File: src/rtl/scratch_pkg.sv
// Shared types and constants for the Wishbone block mover.
// Contents:
//   mover_state_t  - FSM state encoding for wb_block_mover
//   MODE_FILL/COPY - values of mode_i, latched at start
//   SEL_WORD       - byte-select pattern for a full 32-bit word cycle
package scratch_pkg;

  typedef enum logic [2:0] {
    IDLE = 3'd0,
    RD   = 3'd1,
    RGAP = 3'd2,
    WR   = 3'd3,
    WGAP = 3'd4,
    FIN  = 3'd5
  } mover_state_t;

  localparam logic       MODE_FILL = 1'b0;
  localparam logic       MODE_COPY = 1'b1;
  localparam logic [3:0] SEL_WORD  = 4'hF;

endpackage

File: src/rtl/bus_watchdog.sv
// Bus-cycle watchdog for the block mover.
// Ports:
//   clk_i   in  clock, rising edge
//   rst_i   in  synchronous active-high reset
//   clr     in  restart the count (a new bus cycle is about to begin)
//   run     in  strobe is out and no acknowledge has arrived this cycle
//   expired out high in the cycle whose edge would make the count reach TIMEOUT
module bus_watchdog #(
  parameter int TIMEOUT = 64
) (
  input  logic clk_i,
  input  logic rst_i,
  input  logic clr,
  input  logic run,
  output logic expired
);

  localparam int CW = $clog2(TIMEOUT + 1);

  logic [CW-1:0] count;

  // clr only happens while the bus is idle, so it never competes with run.
  always_ff @(posedge clk_i) begin
    if (rst_i) begin
      count <= '0;
    end else if (clr) begin
      count <= '0;
    end else if (run) begin
      count <= count + CW'(1);
    end
  end

  // Flag one cycle early so the abort lands on the edge where the count hits TIMEOUT,
  // giving exactly TIMEOUT cycles of strobe without an acknowledge.
  assign expired = run && (count == CW'(TIMEOUT - 1));

endmodule

File: src/rtl/wb_block_mover.sv
// Wishbone-classic initiator that fills or copies a block of 32-bit words, one
// single-word cycle at a time, with a bus timeout.
// Ports:
//   clk_i, rst_i           clock and synchronous active-high reset
//   start_i, mode_i        start pulse (IDLE only) and 0=fill / 1=copy
//   src_i, dst_i, cnt_i    source/destination byte addresses and word count
//   pat_i                  fill pattern
//   busy_o, done_o, err_o  status: in progress, completion pulse, sticky timeout
//   cyc_o, stb_o, we_o, sel_o, adr_o, dat_o   registered Wishbone master outputs
//   dat_i, ack_i           Wishbone responder read data and acknowledge
import scratch_pkg::*;

module wb_block_mover #(
  parameter int TIMEOUT = 64,
  parameter int CNTW    = 16
) (
  input  logic            clk_i,
  input  logic            rst_i,
  input  logic            start_i,
  input  logic            mode_i,
  input  logic [31:0]     src_i,
  input  logic [31:0]     dst_i,
  input  logic [CNTW-1:0] cnt_i,
  input  logic [31:0]     pat_i,
  output logic            busy_o,
  output logic            done_o,
  output logic            err_o,
  output logic            cyc_o,
  output logic            stb_o,
  output logic            we_o,
  output logic [3:0]      sel_o,
  output logic [31:0]     adr_o,
  output logic [31:0]     dat_o,
  input  logic [31:0]     dat_i,
  input  logic            ack_i
);

  localparam logic [31:0] ADDR_MASK = 32'hFFFF_FFFC;

  mover_state_t    state_q, state_d;
  logic            mode_q;
  logic [31:0]     src_q, dst_q, pat_q, data_q;
  logic [CNTW-1:0] cnt_q;

  logic            ack_ok;
  logic            start_ok;
  logic            bus_state;
  logic            wd_clr, wd_run, wd_expired;
  logic            cyc_d, we_d, busy_d;
  logic [31:0]     adr_d, dat_d;

  // An acknowledge only counts while our own cycle is actually on the bus.
  assign ack_ok    = cyc_o & ack_i;
  assign start_ok  = (state_q == IDLE) & start_i;
  assign bus_state = (state_q == RD) || (state_q == WR);

  bus_watchdog #(.TIMEOUT(TIMEOUT)) u_wdog (
    .clk_i   (clk_i),
    .rst_i   (rst_i),
    .clr     (wd_clr),
    .run     (wd_run),
    .expired (wd_expired)
  );

  always_ff @(posedge clk_i) begin
    if (rst_i) begin
      state_q <= IDLE;
    end else begin
      state_q <= state_d;
    end
  end

  always_comb begin
    state_d = state_q;
    unique case (state_q)
      IDLE: begin
        if (start_i) begin
          if (cnt_i == '0)              state_d = FIN;
          else if (mode_i == MODE_COPY) state_d = RD;
          else                          state_d = WR;
        end
      end
      RD: begin
        if (ack_ok)          state_d = RGAP;
        else if (wd_expired) state_d = FIN;
      end
      RGAP: state_d = WR;
      WR: begin
        if (ack_ok)          state_d = WGAP;
        else if (wd_expired) state_d = FIN;
      end
      WGAP: begin
        if (cnt_q == '0)              state_d = FIN;
        else if (mode_q == MODE_COPY) state_d = RD;
        else                          state_d = WR;
      end
      FIN:     state_d = IDLE;
      default: state_d = IDLE;
    endcase
  end

  // Next values for the registered bus outputs: the strobe is requested in RD/WR and
  // withdrawn on the same edge that samples the acknowledge or the timeout.
  always_comb begin
    cyc_d  = bus_state && !ack_ok && !wd_expired;
    we_d   = cyc_d && (state_q == WR);
    adr_d  = '0;
    dat_d  = '0;
    if (cyc_d) begin
      adr_d = ((state_q == WR) ? dst_q : src_q) & ADDR_MASK;
    end
    if (we_d) begin
      dat_d = (mode_q == MODE_COPY) ? data_q : pat_q;
    end
    busy_d = (state_d != IDLE);
    wd_clr = ((state_d == RD) || (state_d == WR)) && (state_d != state_q);
    wd_run = cyc_o && !ack_i;
  end

  // Registered outputs and the transfer datapath. Addresses are kept at full width so
  // they wrap naturally modulo 2**32; the low two bits are masked on the way out.
  always_ff @(posedge clk_i) begin
    if (rst_i) begin
      cyc_o  <= 1'b0;
      we_o   <= 1'b0;
      adr_o  <= '0;
      dat_o  <= '0;
      busy_o <= 1'b0;
      done_o <= 1'b0;
      err_o  <= 1'b0;
      mode_q <= MODE_FILL;
      src_q  <= '0;
      dst_q  <= '0;
      pat_q  <= '0;
      data_q <= '0;
      cnt_q  <= '0;
    end else begin
      cyc_o  <= cyc_d;
      we_o   <= we_d;
      adr_o  <= adr_d;
      dat_o  <= dat_d;
      busy_o <= busy_d;
      done_o <= (state_q == FIN);
      if (start_ok) begin
        mode_q <= mode_i;
        src_q  <= src_i;
        dst_q  <= dst_i;
        cnt_q  <= cnt_i;
        pat_q  <= pat_i;
        err_o  <= 1'b0;
      end
      if ((state_q == RD) && ack_ok) begin
        data_q <= dat_i;
        src_q  <= src_q + 32'd4;
      end
      if ((state_q == WR) && ack_ok) begin
        dst_q <= dst_q + 32'd4;
        cnt_q <= cnt_q - CNTW'(1);
      end
      if (bus_state && !ack_ok && wd_expired) begin
        err_o <= 1'b1;
      end
    end
  end

  assign stb_o = cyc_o;
  assign sel_o = cyc_o ? SEL_WORD : 4'h0;

endmodule

File: config.mk
export PLATFORM = ihp-sg13g2
export DESIGN_NAME = wb_block_mover
export DESIGN_NICKNAME = d
export VERILOG_FILES = /design/src/rtl/scratch_pkg.sv /design/src/rtl/bus_watchdog.sv /design/src/rtl/wb_block_mover.sv
export SDC_FILE = /design/constraint.sdc
export NUM_CORES = 1
export LEC_CHECK = 0
export BUFFER_PORTS_ARGS = -buffer_cell sg13g2_buf_2
export CAP_MARGIN = 20
export CELL_PAD_IN_SITES_DETAIL_PLACEMENT = 2
export CELL_PAD_IN_SITES_GLOBAL_PLACEMENT = 2
export CORE_MARGIN = 22
export CORE_UTILIZATION = 40
export DETAILED_ROUTE_END_ITERATION = 6
export PLACE_DENSITY_LB_ADDON = 0.05
export SLEW_MARGIN = 20
export SYNTH_ARGS = -nofsm -noshare
export SYNTH_HDL_FRONTEND = slang
export SYNTH_SLANG_ARGS = --single-unit
File: constraint.sdc
create_clock -name clk_i -period 4 [get_ports clk_i]
set_input_delay 0.8 -clock clk_i [delete_from_list [all_inputs] [get_ports clk_i]]
set_output_delay 0.8 -clock clk_i [all_outputs]
set_load 0.02 [all_outputs]
# ---- Yosys cells after proc, flatten, opt, wreduce, memory -nomap -nowiden
# Index checks and enable logic that the tools add are counted.
dict set report totals {
  in_bits 149
  rom_bits 0
  out_inout_bits 74
  register_bits 224
  wordCells 77
  latch_bits 0
  mem_count 0
  mem_bits_rw 0
}
dict set report classes {
  multipliers 0
  n_eq_ne 9
  n_lt_le_gt_ge 0
  bitwise 4
  muxes 20
  shift 0
  div_mod_pow 0
  n_reduce_logical 24
  n_addsub 4
}
# cell count
set ops {}
lappend ops {{$mux 32} 6}
lappend ops {{$add 32x3->32 const B} 2}
lappend ops {{$logic_not 16->1} 2}
lappend ops {{$mux 16} 2}
lappend ops {{$mux 3} 6}
lappend ops {{$sub 16x1->16 const B} 1}
lappend ops {{$pmux 3 s5} 1}
lappend ops {{$eq 3x2->1 const B} 3}
lappend ops {{$logic_and 1x1->1} 9}
lappend ops {{$add 7x1->7 const B} 1}
lappend ops {{$eq 7x6->1 const B} 1}
lappend ops {{$eq 3x1->1 const B} 2}
lappend ops {{$eq 3x3->1 const B} 2}
lappend ops {{$reduce_bool 2->1} 3}
lappend ops {{$reduce_or 2->1} 3}
lappend ops {{$mux 2} 2}
lappend ops {{$mux 4} 1}
lappend ops {{$logic_not 1->1} 3}
lappend ops {{$logic_not 3->1} 1}
lappend ops {{$ne 3x3->1} 1}
lappend ops {{$reduce_bool 3->1} 1}
lappend ops {{$and 1x1->1} 2}
lappend ops {{$logic_or 1x1->1} 2}
lappend ops {{$mux 1} 2}
lappend ops {{$not 1->1} 2}

# ---- Logic depth before layout (Yosys ltp)
# Gate-level depths: netlist of run 1.
dict set report depth {
  word_depth 10
  depth_mapped 9
  ltp_nobuf 5
}

# ---- By module
# Synthesis of run 1 repeated with hierarchy kept, for this count alone.
dict set report unflattened {
  hier_cells 1271
  hier_area_um2 20047.7
}
# mod area_each_um2 cells_each instances seq_area_each_um2
set modules_own_cells {}
lappend modules_own_cells {wb_block_mover 19432.6 1236 1 10336.6}
lappend modules_own_cells {bus_watchdog 615.1 35 1 342.9}

# ---- Least setup slack after synthesis of run 1
# OpenSTA, ideal clock, no wires.
dict set report synth_timing {
  path_type {input to register}
  start {input port ack_i}
  end {register src_q[15]}
  stages 7
  required_time_ns 3.874
  arrival_ns 1.685
  setup_ns 0.126
  setup_slack_ns 2.188
  n_path_buf 2
  path_cell_list {nand3_1 -> buf_1 -> nor4_2 -> buf_8 -> nand3_1 -> mux2_1 -> a21oi_1}
}
dict set report synth_between {
  elab_chain_len 3
  elab_cells_between_ends 4
  cone_classes {mux (1); bitwise (1); reduce/logical (2)}
}
# element line_no
set synth_lines {}
lappend synth_lines {{start: declaration} wb_block_mover.sv:35} ;# input logic ack_i
lappend synth_lines {{$and 1x1->1 (*)} wb_block_mover.sv:53} ;# assign ack_ok = cyc_o & ack_i;
lappend synth_lines {{$logic_and 1x1->1 (*)} wb_block_mover.sv:152} ;# if ((state_q == RD) && ack_ok) begin
lappend synth_lines {{$mux 32 or $reduce_bool 2->1 (tied branches)} --}
lappend synth_lines {{end signal: assignment} wb_block_mover.sv:146} ;# src_q <= src_i;
lappend synth_lines {{end signal: assignment} wb_block_mover.sv:154} ;# src_q <= src_q + 32'd4;
lappend synth_lines {{end: declaration} wb_block_mover.sv:42} ;# logic [31:0] src_q, dst_q, pat_q, data_q;
# Every way passes the cells marked *; elsewhere a longest branch is shown, timed or not.
# A chain may end at the register's enable or synchronous reset.

# ---- Final worst setup path of run 1
dict set report layout_timing {
  start {input port ack_i}
  end {register dst_q[25]}
}
dict set report layout_between {
  elab_chain_len 3
  elab_cells_between_ends 4
  cone_classes {mux (1); bitwise (1); reduce/logical (2)}
}
# element line_no
set layout_lines {}
lappend layout_lines {{$and 1x1->1 (*)} wb_block_mover.sv:53}
lappend layout_lines {{$logic_and 1x1->1 (*)} wb_block_mover.sv:156} ;# if ((state_q == WR) && ack_ok) begin
lappend layout_lines {{$mux 32 or $reduce_bool 2->1 (tied branches)} --}
lappend layout_lines {{end signal: assignment} wb_block_mover.sv:147} ;# dst_q <= dst_i;
lappend layout_lines {{end signal: assignment} wb_block_mover.sv:157} ;# dst_q <= dst_q + 32'd4;
lappend layout_lines {{end: declaration} wb_block_mover.sv:42}
# Marks and branches as above.

==> results.md, run 1 <==
* Yosys cell types at 35
* Diodes inserted at 0
* Post-synth design cell area at approximately 0.020 mm²
* Pwr Density at between 200 and 250 mW/mm²
* CP endpoint kind: register
* CP Class: input pin to register
* Fmax achieved at 408 MHz
* Startpoint of the lowest-slack hold path: pat_q[12]$_SDFFE_PP0P_
* Mapped Cells at 1276
* DRT Wirelength at 53200 µm
* Die footprint at between 0.07 and 0.08 mm²
* Static leakage at ~1600 nW
* Crit path DAT at approximately 2.6 ns
* Min-delay worst type: register to register
* GP Congestion at between 0.5 and 0.6
* Cts hold-fix bufs at 0
* Share of cells above drive strength 1 at around 15%
* Critical Path Fanout Max at 8
* Layout area overhead at 22.3%
* Final Setup Violations at 0
* Tap Cells at 0
* Die width at around 270 µm
* Routed Antenna Nets at 0
* Post-CTS Setup Bufs at 0
* H-Tree Depth at 2
* DP Wirelength at approximately 42000 µm
* Flops & latches, synth at 218
* Clock skew at ~0.016 ns
* Startpoint types: input pin
* Clk slew on worst S/H paths at about 0.03 ns
* Max-fanout violation count at 0
* Seq/Total Area, Yosys at 52.3%
* Core area at a little over 0.05 mm²
* RSZ-0062 raised after global routing: no
* Syn avg cell area at approximately 16 µm²
* Final Util at 49.6%
* Total track usage at under 10%
* Remaining DRCs at 0
* Clock root cell: buf_8
* Port bufs at 216
* Vias per cell at approximately 5.6
* Worst path most repeated cell: buf_1
* Clk buf depth at 3
* Drt pass-1 iters at 5
* Reg2reg path depth at 7
* Largest net degree at the start of global routing at 9
* Starting density of the core at around two fifths
* Number of global-route vias before repair at 10800
* Slowest cell on the critical path: nand3_1
* Slew @ Worst Pin at roughly 0.66 ns
* Num CTS Buffers at 33
* Post-route minimum period at approximately 2.5 ns
* Max stage delay on crit path at about 0.46 ns
* CTS resizes at 0
* Wirelength per Cell at about 30 µm
* Slew HR at between 70 and 80%
* Maximum vdd ir drop at approximately 4400 µV
* Site Rows at 59
* Global-route wire length before repair at ~80000 µm
* Reg2reg end: dst_q[25]$_SDFFE_PP0P_
* I/O Pins at roughly 220
* R2r startpoint: state_q[0]$_SDFF_PP0_
* Routed via count at between 9000 and 10000
* Period utilization at between 60% and 70%
* # fillers at ~3300
* Initial antenna violation count at 0
* Hold EP: pat_q[12]$_SDFFE_PP0P_
* R2r setup slk at around 1.9 ns
* 1st-iter DRT viols at around 320
* Outcome: completed
* Req. time, crit path at about 4.2 ns
* Ys Warns at 1
* Final Hold Viols at 0
* Fin nets at approximately 1900
* Hold Path Depth at 2
* CTS sink count at 218
* Worst-path cell chain: buf_2, nand3_1, nor2_2, buf_1, buf_1, buf_1, nand2_1, o21ai_1
* Max-slew violations at 0
* Setup_tns at 0 ns
* Grt ovf at 0
* CTS tree: done
* Die Span Y at 270 µm
* Clock Latency Late Sink at 0.31 ns
* Max-cap violations at 0
* Area of the multi-input gates at around 0.0084 mm²
* FF/Latch Area at 0.0107 mm²
==> through the flow <==
step	total power [W]	hold WS (ns)	setup WS, ns	std cells	instance area (µm²)
3_5_place_dp	0.00351	0.289	1.27	1691	23500
6_report	0.00528	0.296	1.55	1725	25000
5_1_grt	0.00543	0.314	1.46	1725	25000
2_1_floorplan	0.00336	0.275	2.19	1494	22000
3_3_place_gp	0.00349	0.285	1.31	1691	23500
4_1_cts	0.00530	0.297	1.57	1725	25000
==> sequential cells by signal (all words and copies together), names as in the netlist <==
name,flops
pat_q,32
adr_o,30
err_o,1
data_q,32
done_o,1
busy_o,1
dst_q,30
dat_o,32
cyc_o,1
u_wdog.count,7
state_q,3
src_q,30
cnt_q,16
mode_q,1
we_o,1
==> layout make-up <==
class                      count  share of cell area (%)
clock buffer                  34                    5.74
inverter                      17                   0.370
multi-input combinational    912                    33.7
sequential                   218                    42.8
tie                          220                    6.39
timing repair buffer         324                    11.0
==> cells in the mapped netlist <==
cell             n  share of area (%)
nand2_1        261                9.3
dfrbpq_1       218                 52
a21oi_1        185                8.2
nor2_1          88                3.1
buf_1           71                2.5
o21ai_1         51                2.3
nand3_1         50                2.2
nor2b_1         42                1.9
buf_2           34                1.5
nor3_1          30                1.3
a22oi_1         26                1.4
nand4_1         26                1.4
mux2_1          20                1.8
and2_1          19               0.84
a21o_1          17                1.1
a221oi_1        17                1.2
inv_1           17               0.45
xor2_1          16                1.1
buf_4           14                1.0
and3_1          12               0.75
nor4_1          12               0.64
nand3b_1         8               0.50
buf_8            7               0.81
nor4_2           6               0.64
and4_1           5               0.36
nor3_2           4               0.32
or2_1            4               0.18
nand2b_1         3               0.13
or3_1            3               0.19
or4_1            3               0.21
xnor2_1          3               0.21
dlygate4sd2_1    1              0.071
nor2_2           1              0.053
tiehi            1              0.036
tielo            1              0.036
==> routing by layer <==
layer	vias to the layer above	global-route usage, %	routed length (µm)
Metal2	4404	23.7	29300
Metal4	0	0.0653	385
Metal3	72	15.0	23600
Metal1	5201	-	-
Metal5	-	0	0
==> placed cells by master, fill, tap and decap left out, types with 4 or more instances in the layout <==
cell,synthesis,final
dfrbpq_1,218,218
buf_16,0,29
or2_1,4,4
and4_1,5,5
nor4_2,6,6
nand4_1,26,26
nor3_1,30,30
and2_1,19,19
inv_1,17,17
a221oi_1,17,17
a21o_1,17,17
a22oi_1,26,26
nand2_1,261,261
mux2_1,20,20
nor4_1,12,12
xor2_1,16,16
buf_2,34,217
buf_8,7,5
nor2b_1,42,42
tiehi,1,218
nand3_1,50,50
buf_1,71,107
and3_1,12,12
a21oi_1,185,185
nor3_2,4,4
o21ai_1,51,51
nand3b_1,8,8
nor2_1,88,88
==> worst max-delay path, delay by kind of cell <==
family	cells	cell delay, ns
AO/OA/AOI/OAI	1	0.14
AND/OR/NAND/NOR	3	0.96
buffers and inverters	4	0.72
==> cell families (layout without fill, tap and decap cells) <==
kind of cell           after synthesis  after routing  synth area share (%)
AND/OR/NAND/NOR                    577            577                  24.0
AO/OA/AOI/OAI                      296            296                  14.1
flip-flops                         218            218                  52.3
buffers and inverters              144            375                  6.36
multiplexers                        20             20                  1.78
XOR/XNOR                            19             19                  1.35
other                                2            220                0.0711
==> how the worst max path moves through the flow <==
stage / from / to / slack [ns] / cells after the start
2_1_floorplan: ack_i / src_q[15]$_SDFFE_PP0P_ / 2.19 / 7
3_3_place_gp: ack_i / dst_q[24]$_SDFFE_PP0P_ / 1.31 / 8
3_5_place_dp: ack_i / dst_q[25]$_SDFFE_PP0P_ / 1.27 / 8
4_1_cts: ack_i / src_q[24]$_SDFFE_PP0P_ / 1.57 / 6
5_1_grt: ack_i / src_q[24]$_SDFFE_PP0P_ / 1.46 / 6
6_report: ack_i / dst_q[25]$_SDFFE_PP0P_ / 1.55 / 8
==> power by group <==
group	internal, W	switching (W)
clock network	0.00114	0.000651
logic	0.000137	0.000233
registers	0.00306	0.0000533
Power figures use the tool's default switching activity.
==> inputs of run 2 (changes only) <==
--- a/config.mk
+++ b/config.mk
@@ -5,12 +5,13 @@
 export SDC_FILE = /design/constraint.sdc
 export NUM_CORES = 1
 export LEC_CHECK = 0
+export ABC_AREA = 1
 export BUFFER_PORTS_ARGS = -buffer_cell sg13g2_buf_2
 export CAP_MARGIN = 20
 export CELL_PAD_IN_SITES_DETAIL_PLACEMENT = 2
 export CELL_PAD_IN_SITES_GLOBAL_PLACEMENT = 2
 export CORE_MARGIN = 22
-export CORE_UTILIZATION = 40
+export CORE_UTILIZATION = 36
 export DETAILED_ROUTE_END_ITERATION = 6
 export PLACE_DENSITY_LB_ADDON = 0.05
 export SLEW_MARGIN = 20
==> constraint.sdc (replaced) <==
create_clock -name clk_i -period 2.5 [get_ports clk_i]
set_input_delay 0.5 -clock clk_i [delete_from_list [all_inputs] [get_ports clk_i]]
set_output_delay 0.5 -clock clk_i [all_outputs]
set_load 0.02 [all_outputs]
==> results.md, run 2 <==
* Clk pwr share at 33.1% (was 33.9%)
* Flops & latches, synth at 218 (unchanged)
* CP endpoint kind: register (unchanged)
* Seq pwr share at 58.3% (was 59.0%)
* Worst path most repeated cell: buf_1 (unchanged)
* Pwr Density at 345 mW/mm² (was 211 mW/mm²)
* Tot Pwr at 0.00869 W (was 0.00528 W)
* CTS tree: done (unchanged)
* # fillers at 3479 (was 3327)
* Static leakage at 1760 nW (was 1640 nW)
* DP Wirelength at 40600 µm (was 42300 µm)
* Top delay family on crit path: buffers and inverters (was simple AND/OR/NAND/NOR gates)
* Maximum vdd ir drop at 9040 µV (was 4370 µV)
* Metal4 WL at 1370 µm (was 385 µm)
* Routed Metal3 length at 21200 µm (was 23600 µm)
* Diodes inserted at 0 (unchanged)
* Slew @ Worst Pin at 0.457 ns (was 0.664 ns)
* Min-delay worst type: register to register (unchanged)
* Post-synth top cells: 218 x dfrbpq_1, 169 x a21oi_1, 165 x nand2_1, 153 x inv_1, 142 x o21ai_1 (was 261 x nand2_1, 218 x dfrbpq_1, 185 x a21oi_1, 88 x nor2_1, 71 x buf_1)
* H-Tree Depth at 2 (unchanged)
* DRT Wirelength at 54300 µm (was 53200 µm)
* Port bufs at 216 (unchanged)
* Routed Antenna Nets at 0 (unchanged)
* 1st-iter DRT viols at 344 (was 318)
* Core area at 0.0524 mm² (was 0.0503 mm²)
* Commonest non-fill, non-tap cell in the layout: buf_2 (was nand2_1)
* Layout Cells excl Fill at 1838 (was 1725)
* Synth area leader: dfrbpq_1 (unchanged)
* Placed insts at 1713 (was 1691)
* Share of the synthesized area in the top cell type at 55.5% (was 52.3%)
* Main area contributors after synthesis: dfrbpq_1 56%, a21oi_1 8.0%, o21ai_1 6.7% (was dfrbpq_1 52%, nand2_1 9.3%, a21oi_1 8.2%)
* NetSw at 0.00163 W (was 0.000937 W)
* Cell internal pwr at 0.00706 W (was 0.00434 W)
* Post-route minimum period at 3.05 ns
* Vias per cell at 5.42 (was 5.61)
* Largest regs: dat_o x32, data_q x32, pat_q x32 (unchanged)
* Ys Warns at 1 (unchanged)
* Sw Ratio at 18.7% (was 17.8%)
* Critical Path Fanout Max at 3 (was 8)
* Fmax achieved at between 300 and 400 MHz
* Outcome: finished with violations (was completed)
* Global-route wire length before repair at 76200 µm (was 80300 µm)
* Startpoint types: register (was input pin)
* Clk buf depth at 3 (unchanged)
* Remaining DRCs at 0 (unchanged)
* Final Hold Viols at 0 (unchanged)
* Initial antenna violation count at 0 (unchanged)
* CTS sink count at 218 (unchanged)
* Combinational share of power at 8.6% (was 7.0%)
* Yosys cell types at 33 (was 35)
* Max-fanout violation count at 0 (unchanged)
* Slowest cell on the critical path: nor3_2 (was nand3_1)
* RSZ-0062 raised after global routing: yes (was no)
* Die Span Y at 275 µm (was 270 µm)
* Wirelength per Cell at 29.6 µm (was 30.9 µm)
* Dpl ws at -0.0854 ns (was 1.27 ns)
* Failing checks: negative setup slack
* Routed via count at 9958 (was 9677)
* CP Class: register to register (was input pin to register)
* Most frequent cells in the layout: 225 x buf_2, 218 x tiehi, 213 x dfrbpq_1 (was 261 x nand2_1, 218 x dfrbpq_1, 218 x tiehi)
* WL Metal2 at 31800 µm (was 29300 µm)
* Site Rows at 60 (was 59)
* Max-slew violations at 0 (unchanged)
* Total track usage at 8.62% (was 9.45%)
* Hold slack at 0.289 ns (was 0.296 ns)
* FF/Latch Area at 0.0107 mm² (about the same)
* Drt pass-1 iters at 4 (was 5)
* Post-synth design cell area at 0.0192 mm² (was 0.0204 mm²)
* Clock root cell: buf_8 (unchanged)
* Max-cap violations at 0 (unchanged)
* Slew HR at 81.8% (was 73.5%)
* Clock Latency Late Sink at 0.31 ns (about the same)
* Final WS setup at -0.551 ns (was 1.55 ns)
* Dominant synthesized flop cell: dfrbpq_1 (unchanged)
* Clk slew on worst S/H paths at 0.03 ns (about the same)
* Tap Cells at 0 (unchanged)
* Syn avg cell area at 15.5 µm² (was 16.0 µm²)
* Buf/Inv on CP at 21 (was 4)
* Fin nets at 1988 (was 1875)
* Largest net degree at the start of global routing at 9 (unchanged)
* Seq/Total Area, Yosys at 55.5% (was 52.3%)
* Most common cell in the synthesized netlist: dfrbpq_1 (was nand2_1)
* Max stage delay on crit path at 0.24 ns (was 0.46 ns)
* Num CTS Buffers at 33 (unchanged)
* Final Setup Violations at 12 (was 0)
* Mapped Cells at 1240 (was 1276)
* Grt ovf at 0 (unchanged)
* Crit path DAT at 3.20 ns (was 2.61 ns)
* Final Util at 48.1% (was 49.6%)
* Req. time, crit path at 2.65 ns (was 4.16 ns)
* Number of global-route vias before repair at 10400 (was 10800)
* Share of cells above drive strength 1 at 16.3% (was 15.2%)
* Clock skew at 0.0145 ns (was 0.0156 ns)
* Period utilization at 122%
* Die width at 275 µm (was 270 µm)
* Die footprint at 0.0757 mm² (was 0.0729 mm²)
* Layout area overhead at 31.1% (was 22.3%)
* GP Congestion at 0.542 (was 0.534)
* Starting density of the core at 36.7% (was 40.6%)
* Area of the multi-input gates at 0.00709 mm² (was 0.00843 mm²)
* I/O Pins at 223 (unchanged)
==> run 2: cell count changes after synthesis, moves of 26 or more <==
| cell | previous run | this run |
|---|---|---|
| inv_1 | 17 | 153 |
| nor2b_1 | 42 | 16 |
| o21ai_1 | 51 | 142 |
| nand2_1 | 261 | 165 |
| buf_2 | 34 | 1 |
==> run 2: cells by family (layout without fill, tap and decap cells) <==
kind of cell / count (synthesis) / count (layout) / synth area share (%)
xor gates and xnor gates: 11 / 11 / 0.830
other: 2 / 220 / 0.0755
buffers and inverters: 241 / 621 / 7.79
and+or+nand+nor: 377 / 377 / 16.1
DFF: 218 / 218 / 55.5
AOI/OAI and AO/OA: 391 / 391 / 19.6
==> run 2: metal layers <==
layer / vias to the layer above / part of all wire [%] / track usage, %
Metal4: 0 / 2.5 / 0
Metal1: 5272 / - / -
Metal5: - / 0 / 0
Metal3: 141 / 39 / 12.5
Metal2: 4545 / 59 / 23.1
==> run 2: area by class of cell <==
type	count	area share [%]
sequential	218	42.4
multi-input combinational	779	28.1
timing repair buffer	433	14.1
tie	220	6.33
clock buffer	34	5.69
inverter	154	3.34
==> run 2: repair_timing <==
action                                  in CTS  in global routing
endpoints found under the setup margin       9                 20
pin swaps                                    2                 21
resized for setup                            0                 21
setup buffers                                3                 89
hold buffers                                 0                  0
==> run 2: worst register-to-register path: cells and delay by family, from the launching register on <==
kind / cells / stage delay [ns]
buffers and inverters: 21 / 1.63
AND/OR/NAND/NOR: 6 / 0.84
flip-flops: 1 / 0.20
AO/OA/AOI/OAI: 2 / 0.19
==> run 2: stage by stage <==
stage	area [µm²]	TNS (ns)
after floorplan	20800	0
after global placement	23000	0
after detailed placement	23000	-0.502
after CTS	24500	0
after global routing	25200	-7.46
final	25200	-3.71
==> run 2: power groups by stage <==
| stage | registers (W) | clock network (W) | logic (W) |
|---|---|---|---|
| floorplan | 0.00507 | 0 | 0.000437 |
| global placement | 0.00509 | 0 | 0.000695 |
| detailed placement | 0.00510 | 0 | 0.000718 |
| CTS | 0.00506 | 0.00290 | 0.000728 |
| global route | 0.00508 | 0.00304 | 0.000842 |
| finish | 0.00506 | 0.00288 | 0.000748 |
==> run 2: path summary, 6_finish.rpt <==
kind | end | startpoint | cells after the start | slack (ns)
setup reg to reg | dst_q[11]$_SDFFE_PP0P_ | dst_q[3]$_SDFFE_PP0P_ | 29 | -0.55
hold reg to reg | data_q[13]$_SDFFE_PP0P_ | data_q[13]$_SDFFE_PP0P_ | 2 | 0.29
hold / removal | data_q[13]$_SDFFE_PP0P_ | data_q[13]$_SDFFE_PP0P_ | 2 | 0.29
setup / recovery | dst_q[11]$_SDFFE_PP0P_ | dst_q[3]$_SDFFE_PP0P_ | 29 | -0.55
